===== config.mk =====
export PLATFORM = asap7
export DESIGN_NAME = calc_operand_entry
export DESIGN_NICKNAME = d
export VERILOG_FILES = /design/src/rtl/calc_operand_entry.sv
export SDC_FILE = /design/constraint.sdc
export NUM_CORES = 1
export LEC_CHECK = 0
export BUFFER_PORTS_ARGS = -buffer_cell BUFx2_ASAP7_75t_R
export CORE_ASPECT_RATIO = 1.4
export CORE_MARGIN = 1
export CORE_UTILIZATION = 51
export CORNER = TC
export CTS_BUF_LIST = BUFx4_ASAP7_75t_R BUFx8_ASAP7_75t_R
export DETAILED_ROUTE_END_ITERATION = 8
export GPL_ROUTABILITY_DRIVEN = 0
export HOLD_SLACK_MARGIN = 3.0
export PLACE_DENSITY_LB_ADDON = 0.12
export REMOVE_ABC_BUFFERS = 1
export SYNTH_ARGS = -nofsm -noshare
export SYNTH_HDL_FRONTEND = slang
export SYNTH_SLANG_ARGS = --single-unit
export TNS_END_PERCENT = 100

===== constraint.sdc =====
# times in ps, capacitances in fF
create_clock -name i_clk -period 220 [get_ports i_clk]
set_input_delay 11 -clock i_clk [delete_from_list [all_inputs] [get_ports i_clk]]
set_output_delay 11 -clock i_clk [all_outputs]
set_load 2 [all_outputs]

===== src/rtl/calc_operand_entry.sv =====
// Button-driven operand/operator entry FSM for the 4-bit calculator; latches the result and muxes the display.
// Optional build macro AUTO_REPEAT_EN adds hold-to-repeat on the Up/Down buttons.
module calc_operand_entry #(
  parameter int unsigned REPEAT_DELAY  = 50_000_000,
  parameter int unsigned REPEAT_PERIOD = 10_000_000
) (
  input  logic       i_clk,
  input  logic       i_reset,
  input  logic       i_btnUp,
  input  logic       i_btnDown,
  input  logic       i_btnNext,
  input  logic [3:0] i_result,
  output logic [3:0] o_a,
  output logic [3:0] o_b,
  output logic [1:0] o_selOperator,
  output logic [1:0] o_state,
  output logic [3:0] o_display,
  output logic       o_resultValid
);

  typedef enum logic [1:0] {
    EDIT_A      = 2'b00,
    EDIT_B      = 2'b01,
    EDIT_OP     = 2'b10,
    SHOW_RESULT = 2'b11
  } state_e;

  state_e     state_q, state_d;
  logic [3:0] a_q, a_d;
  logic [3:0] b_q, b_d;
  logic [1:0] op_q, op_d;
  logic [3:0] res_q, res_d;
  logic       up_prev_q, down_prev_q, next_prev_q;

  logic up_ev, down_ev, next_ev;
  logic step_up, step_down;

  assign up_ev   = i_btnUp   & ~up_prev_q;
  assign down_ev = i_btnDown & ~down_prev_q;
  assign next_ev = i_btnNext & ~next_prev_q;

`ifdef AUTO_REPEAT_EN
  localparam int unsigned MAX_CNT = (REPEAT_DELAY > REPEAT_PERIOD) ? REPEAT_DELAY : REPEAT_PERIOD;
  localparam int unsigned CW      = $clog2(MAX_CNT + 1);

  logic [CW-1:0] hold_cnt_q, hold_cnt_d;
  logic          rep_phase_q, rep_phase_d;
  logic          hold, rep_fire;

  // A held Next never advances state, so holding only in EDIT states with Next low
  // already implies the counter restarts whenever the state changes.
  assign hold     = (i_btnUp ^ i_btnDown) & ~i_btnNext & (state_q != SHOW_RESULT);
  assign rep_fire = hold &&
                    (hold_cnt_q == (rep_phase_q ? CW'(REPEAT_PERIOD) : CW'(REPEAT_DELAY)));

  always_comb begin
    hold_cnt_d  = '0;
    rep_phase_d = 1'b0;
    if (hold) begin
      if (rep_fire) begin
        hold_cnt_d  = CW'(1);
        rep_phase_d = 1'b1;
      end else begin
        hold_cnt_d  = hold_cnt_q + CW'(1);
        rep_phase_d = rep_phase_q;
      end
    end
  end

  always_ff @(posedge i_clk) begin
    if (i_reset) begin
      hold_cnt_q  <= '0;
      rep_phase_q <= 1'b0;
    end else begin
      hold_cnt_q  <= hold_cnt_d;
      rep_phase_q <= rep_phase_d;
    end
  end

  assign step_up   = (up_ev & ~down_ev) | (rep_fire & i_btnUp);
  assign step_down = (down_ev & ~up_ev) | (rep_fire & i_btnDown);
`else
  assign step_up   = up_ev & ~down_ev;
  assign step_down = down_ev & ~up_ev;
`endif

  always_comb begin
    // NOTE: every next-state signal takes its hold value first so no path leaves it unassigned (no latch).
    state_d = state_q;
    a_d     = a_q;
    b_d     = b_q;
    op_d    = op_q;
    res_d   = res_q;
    if (next_ev) begin
      unique case (state_q)
        EDIT_A:      state_d = EDIT_B;
        EDIT_B:      state_d = EDIT_OP;
        EDIT_OP: begin
          state_d = SHOW_RESULT;
          res_d   = i_result;
        end
        SHOW_RESULT: state_d = EDIT_A;
        default:     state_d = EDIT_A;
      endcase
    end else if (step_up || step_down) begin
      unique case (state_q)
        EDIT_A:  a_d  = step_up ? a_q + 4'd1 : a_q - 4'd1;
        EDIT_B:  b_d  = step_up ? b_q + 4'd1 : b_q - 4'd1;
        EDIT_OP: op_d = step_up ? op_q + 2'd1 : op_q - 2'd1;
        default: ;
      endcase
    end
  end

  always_ff @(posedge i_clk) begin
    // NOTE: sequential state uses non-blocking assignments so all registers update from pre-edge values.
    if (i_reset) begin
      state_q     <= EDIT_A;
      a_q         <= 4'd0;
      b_q         <= 4'd0;
      op_q        <= 2'd0;
      res_q       <= 4'd0;
      up_prev_q   <= 1'b0;
      down_prev_q <= 1'b0;
      next_prev_q <= 1'b0;
    end else begin
      state_q     <= state_d;
      a_q         <= a_d;
      b_q         <= b_d;
      op_q        <= op_d;
      res_q       <= res_d;
      up_prev_q   <= i_btnUp;
      down_prev_q <= i_btnDown;
      next_prev_q <= i_btnNext;
    end
  end

  assign o_a           = a_q;
  assign o_b           = b_q;
  assign o_selOperator = op_q;
  assign o_state       = state_q;
  assign o_resultValid = (state_q == SHOW_RESULT);

  always_comb begin
    unique case (state_q)
      EDIT_A:      o_display = a_q;
      EDIT_B:      o_display = b_q;
      EDIT_OP:     o_display = {2'b00, op_q};
      SHOW_RESULT: o_display = res_q;
      default:     o_display = 4'd0;
    endcase
  end

endmodule

==> results.md, run 1 <==
- Status: finished with violations
- Failing checks: setup timing
- Largest stage delay, worst path: around 76 ps
- Drt pass-1 iters: 2
- # port buffers: 25
- Fin crit period: between 200 and 300 ps
- RSZ-0062 raised after global routing: yes
- CP arrival: about 240 ps
- Final worst slack: -32.60 ps
- Slew headroom: 0.6320
- Core Area: between 30 and 40 µm²
- Die area: around 60 µm²
- Clock Latency Late Sink: approximately 52 ps
- Top cells by area, synth: DFFHQNx1 33%, XNOR2x1 8.4%, OA211x2 7.0%
- Final HPWL from detailed placement: about 240 µm
- Die Span Y: roughly 8.8 µm
- Sequential fraction of the synthesis area: 0.3330
- GR Overflow Total: 0
- Vias in the first global route: between 1000 and 1500
- Vias: 1261
- Antenna-violating nets left: 0
- DRT iter0 DRCs: 16
- PD cells: 12240 nW/µm²
- Boundary pin count: 26
- Largest net degree at the start of global routing: 19
- CTS buffer count: 3
- Synth-to-layout area growth: 40.40%
- HP Class: input port to flop
- Crit-path slowest cell: DFFHQNx2
- DRT M2 WL: between 100 and 150 µm
- Fin util: 0.7585
- Reg power frac: 0.418
- CP required: between 200 and 250 ps
- Max_cap viols: 0
- Syn Inst Count: roughly 130
- Syn Std Cell Area: between 15 and 20 µm²
- Starting Density: 0.5403
- Post-synth top area cell: DFFHQNx1
- Clk sinks: 19
- Crit path kind: flop to output pin
- Fraction of layout cells with a size suffix above 1: 0.5798
- Commonest non-fill, non-tap cell in the layout: BUFx2
- Count of warnings emitted by yosys: 1
- Final Cycle Share: 1.148
- Switching Share: 0.3032
- Ordered list of cells on the worst path: INVx3 > NAND2x1 > OA211x2 > AO21x1 > BUFx3
- Prevailing post-synth register cell: DFFHQNx1
- CP bufs+invs: 2
- M3 WL: 184 µm
- Worst-path maximum fanout: 6
- Static leakage: between 20 and 25 nW
- Clock power frac: 0.206
- Slew Limit Fails: 0
- Nature of the critical path startpoint: flop
- CTS Buffer Depth: 2
- Top-area cell type share of the netlist area: 0.3330
- First-pass GRT wire length: 545 µm
- Psw: approximately 87 µW
- Worst setup EP type: output pin
- Most frequent cells in the layout: 33 x BUFx2, 28 x BUFx3, 17 x DFFHQNx1, 13 x NAND2x1, 10 x OA211x2
- Worst-margin pin slew: around 120 ps
- Comb pwr share: 0.376
- Int Pwr: around 200 µW
- Final setup viols: 11
- Maximum vdd drop: slightly above 5 mV
- Total power: ~290 µW
- Total track usage: 0.07364
- H-tree depth: 1
- Die W: ~6.8 µm
- Number of vias per cell: between 5 and 6
- Remaining DRCs: 0
- Post-Syn Area per Cell: about 0.13 µm²
- Ys async rst share: 0
- Critical path's top delay family: flip-flops
- Nets@finish: 200
- Final hold vios: 0
- Clk slew on worst S/H paths: roughly 22 ps
- Routed WL: 330 µm
- Routed len/inst: around 1.4 µm
- Ant diodes: 0
- Fmax: a little under 4 GHz
- Clock Skew: around 2.6 ps
- Synth cell types: 27
- Yosys reg bits: 19
- Clk root buf: BUFx4
- M4 routed WL: about 27 µm
- Row cnt: 24
- CTS tree: built
==> routing by layer <==
metal / up-vias / global-route usage / share of wire
M1: 521 / - / -
M2: 673 / 0.1313 / 0.32
M3: 50 / 0.1605 / 0.56
M4: 17 / 0.03123 / 0.082
M5: 0 / 0.03138 / 0.039
M6: 0 / 0 / 0
M7: - / 0 / 0
==> synthesized netlist by cell type, types with 2 or more instances <==
cell type,number
OR2x2,2
AO21x1,6
XNOR2x1,8
OR3x1,2
AND2x2,10
NAND2x1,13
AND2x4,4
AND5x1,2
BUFx6f,3
NOR2x1,6
AND3x1,9
DFFHQNx1,19
INVx1,9
FAx1,2
AOI21x1,3
BUFx2,2
OA211x2,10
OA21x2,5
INVx2,2
==> registers in the layout, indices dropped and copies added, names as in the netlist <==
signal,cells
o_a,4
o_b,4
res_q,4
o_selOperator,2
o_state,2
down_prev_q,1
next_prev_q,1
up_prev_q,1
==> final timing paths <==
check / depth (start not counted) / to / startpoint / slack, ps
worst max-delay path: 5 / o_display[1] / o_state[1] / -33
worst min-delay path: 3 / res_q[2] / i_result[2] / 6
worst max register to register: 6 / o_selOperator[1] / o_state[1] / -12
worst min register to register: 2 / o_a[3] / o_a[3] / 75
==> cell families after synthesis <==
group	after synthesis	synth area share
AO/OA/AOI/OAI	26	0.1674
XOR/XNOR	9	0.09378
adder cells (fa/ha/maj)	2	0.02454
buffers and inverters	19	0.09290
flip-flops	19	0.3330
AND/OR/NAND/NOR	50	0.2883
==> final cells by class <==
class	count	area, µm²
Clock buffer	3	0.3062
Clock inverter	1	0.05832
Fill cell	183	7.436
Inverter	13	0.6998
Multi-Input combinational cell	87	9.885
Sequential cell	19	5.570
Tap cell	48	1.400
Timing Repair Buffer	65	5.438
==> through the flow <==
stage / cell area (µm²) / hold slack, ps / setup slack [ps] / setup TNS, ps / instances
finish: 23.36 / 6.181 / -32.60 / -159.4 / 236
floorplan: 15.79 / 8.141 / -32.46 / -190.4 / 119
detailed placement: 20.65 / 27.52 / -21.35 / -137.1 / 210
global route: 23.36 / 4.594 / -38.44 / -240.4 / 236
CTS: 22.79 / 4.991 / -34.22 / -172.1 / 231
global placement: 20.65 / 26.23 / -16.72 / -105.3 / 210
==> power by group through the flow <==
stage	combinational, mW	clock, mW	sequential [mW]
after floorplan	0.0598	0	0.126
after global placement	0.0890	0	0.124
after detailed placement	0.0901	0	0.125
after CTS	0.101	0.0597	0.121
after global routing	0.112	0.0624	0.120
final	0.108	0.0588	0.120
==> what timing repair did <==
action	CTS	global route
endpoints found under the hold margin	9	0
hold buffers	13	0
gates resized for setup	16	4
endpoints found under the setup margin	17	14
setup buffers	5	6
pin swaps	11	6
==> worst register-to-register path: stages (launching register included) <==
cell and delay (ps):
DFFHQNx2 76, INVx3 22, BUFx3 24, AND3x1 28
AND2x2 25, AND3x1 25, OA21x2 21
Power figures use the tool's default switching activity.
==> run 2, diff against run 1 <==
--- a/config.mk
+++ b/config.mk
@@ -8,7 +8,7 @@
 export BUFFER_PORTS_ARGS = -buffer_cell BUFx2_ASAP7_75t_R
 export CORE_ASPECT_RATIO = 1.4
 export CORE_MARGIN = 1
-export CORE_UTILIZATION = 51
+export CORE_UTILIZATION = 26
 export CORNER = TC
 export CTS_BUF_LIST = BUFx4_ASAP7_75t_R BUFx8_ASAP7_75t_R
 export DETAILED_ROUTE_END_ITERATION = 8
==> run 2 against run 1 <==
  * The run still ends with setup timing unresolved
  * Core utilization is 37 points lower
  * Sequential share of layout area down 0.54 points
  * Flip-flop and latch count stayed put
  * Sequential power barely moved
  * Die area up 68%
  * Combinational power about the same
  * Routed wire length increased by 3.9%
  * Critical path depth is 1 higher
  * Global-route usage decreased by 3.0 points
  * Via count down 3.5%
==> results.md, run 2 (synthesis results as in run 1) <==
- Status: finished with violations
- Failing checks: setup timing
- Psw: 87.63 µW (+1.1%)
- Largest net degree at the start of global routing: 19 (unchanged)
- PD cells: 12230 nW/µm² (about the same)
- Final HPWL from detailed placement: 272.6 µm (+13%)
- Final hold vios: 0 (unchanged)
- Total power: 292.3 µW (+2.2%)
- Max_cap viols: 0 (unchanged)
- Routed WL: 343 µm (+3.9%)
- Remaining DRCs: 0 (unchanged)
- Nets@finish: 200 (unchanged)
- Clock Skew: 2.233 ps (-0.3302 ps)
- Clk slew on worst S/H paths: 23 ps (about the same)
- Clock power frac: 0.231 (+0.025)
- DRT M2 WL: 129 µm (+24%)
- Uppermost layer routed: M5
- Switching Share: 0.2998 (-0.003414)
- Worst-margin pin slew: 124.3 ps (+6.590 ps)
- Crit-path slowest cell: DFFHQNx2
- Die W: 8.760 µm (+28%)
- Number of vias per cell: 4.754 (-11%)
- Core Area: 61.47 µm² (+100%)
- Final Cycle Share: 1.161 (+0.01298)
- Placed Area: 21.40 µm² (+3.7%)
- Final worst slack: -35.46 ps (-2.857 ps)
- GR Overflow Total: 0 (unchanged)
- Antenna-violating nets left: 0 (unchanged)
- Maximum vdd drop: 2.832 mV (-45%)
- Nature of the critical path startpoint: flop
- First-pass GRT wire length: 561 µm (+2.9%)
- Placed instance count: 232 (+10%)
- Final setup viols: 8 (-3)
- M3 WL: 176 µm (-4.3%)
- Setup TNS: -160.6 ps (-1.181 ps)
- Clock Latency Late Sink: 52 ps (about the same)
- Starting Density: 0.2706 (-0.2696)
- Routed len/inst: 1.340 µm (-4.2%)
- Fmax: 3.915 GHz (-1.1%)
- Final Non-Filler Cells: 256 (+8.5%)
- Reg power frac: 0.410 (-0.008)
- HP Class: input port to flop
- CTS tree: built
- Comb pwr share: 0.359 (-0.017)
- Die area: 100.4 µm² (+68%)
- Clk sinks: 19 (unchanged)
- Ant diodes: 0 (unchanged)
- CTS buffer count: 3 (unchanged)
- Pre-CTS WS: -22.11 ps (-0.7626 ps)
- M4 routed WL: 21 µm (-22%)
- Row cnt: 34 (+42%)
- Total track usage: 0.04389 (-0.02975)
- Vias in the first global route: 1303 (+1.6%)
- H-tree depth: 1 (unchanged)
- Ordered list of cells on the worst path: INVx3 > BUFx6f > NAND2x1 > OA211x2 > AO21x1 > BUFx3
- Clk root buf: BUFx4
- Largest stage delay, worst path: 71 ps (-5 ps)
- Die Span Y: 11.46 µm (+31%)
- Synth-to-layout area growth: 43.64%
- CP arrival: 244 ps (+3 ps)
- Worst setup EP type: output pin
- Finished layout cell area: 23.90 µm² (+2.3%)
- Crit path kind: flop to output pin
- Commonest non-fill, non-tap cell in the layout: BUFx2
- Static leakage: 23.87 nW (-1.4%)
- Drt pass-1 iters: 2 (unchanged)
- Vias: 1217 (-3.5%)
- Slew headroom: 0.6114 (-0.02059)
- Fraction of layout cells with a size suffix above 1: 0.5745 (-0.005319)
- RSZ-0062 raised after global routing: yes
- CP required: 209 ps (about the same)
- Most frequent cells in the layout: 34 x BUFx2, 27 x BUFx3, 17 x DFFHQNx1, 13 x NAND2x1, 10 x OA211x2
- Slew Limit Fails: 0 (unchanged)
- # port buffers: 25 (unchanged)
- Int Pwr: 204.7 µW (+2.7%)
- Fin crit period: 255.5 ps (+2.857 ps)
- DRT iter0 DRCs: 14 (-2)
- Worst-path maximum fanout: 6 (unchanged)
- Boundary pin count: 26 (unchanged)
- CTS Buffer Depth: 2 (unchanged)
-- run 2: cell count changes in the layout (fill, tap and decap cells not counted), sizes merged --
cell	change
INV	-1
BUF	+1
-- run 2: power groups by stage --
stage / registers, mW / clock network, mW / logic (mW)
6_report: 0.120 / 0.0675 / 0.105
4_1_cts: 0.120 / 0.0685 / 0.104
2_1_floorplan: 0.126 / 0 / 0.0598
5_1_grt: 0.120 / 0.0711 / 0.110
3_5_place_dp: 0.124 / 0 / 0.0923
3_3_place_gp: 0.124 / 0 / 0.0918
-- run 2: worst paths after layout --
| path | from | endpoint | slack [ps] | cells after the start |
|---|---|---|---|---|
| setup reg to reg | down_prev_q | o_a[2] | -12 | 6 |
| hold / removal | i_result[3] | res_q[3] | 5 | 3 |
| hold reg to reg | o_b[3] | o_b[3] | 74 | 2 |
| setup / recovery | o_state[1] | o_display[1] | -35 | 6 |
-- run 2: layout make-up --
type,instances,area [µm²]
Clock buffer,4,0.4082
Fill cell,333,37.57
Inverter,13,0.6998
Multi-Input combinational cell,87,9.812
Sequential cell,19,5.570
Tap cell,68,1.983
Timing Repair Buffer,65,5.424
-- run 2: what timing repair did --
action / CTS / global route
resized for setup: 13 / 2
hold buffers: 13 / 0
setup buffers: 4 / 3
endpoints found under the hold margin: 8 / 0
endpoints found under the setup margin: 14 / 15
pin swaps: 12 / 4
-- run 2: metal layers --
layer / global-route usage / up-vias
M1: - / 519
M2: 0.08547 / 636
M3: 0.09258 / 46
M4: 0.01559 / 16
M5: 0.01985 / 0
M6: 0 / 0
M7: 0 / -
-- run 2: stage by stage --
step / hold WS (ps) / util
finish: 4.928 / 0.3888
floorplan: 8.141 / -
detailed placement: 27.64 / 0.3482
global placement: 26.92 / 0.3482
CTS: 4.995 / 0.3833
global route: 4.672 / 0.3888
-- run 2: worst max-delay path: cells and delay by family (launching register included) --
kind	cells	cell delay (ps)
flops	1	71
compound gates	2	60
buf+inv	3	52
simple gates	1	8
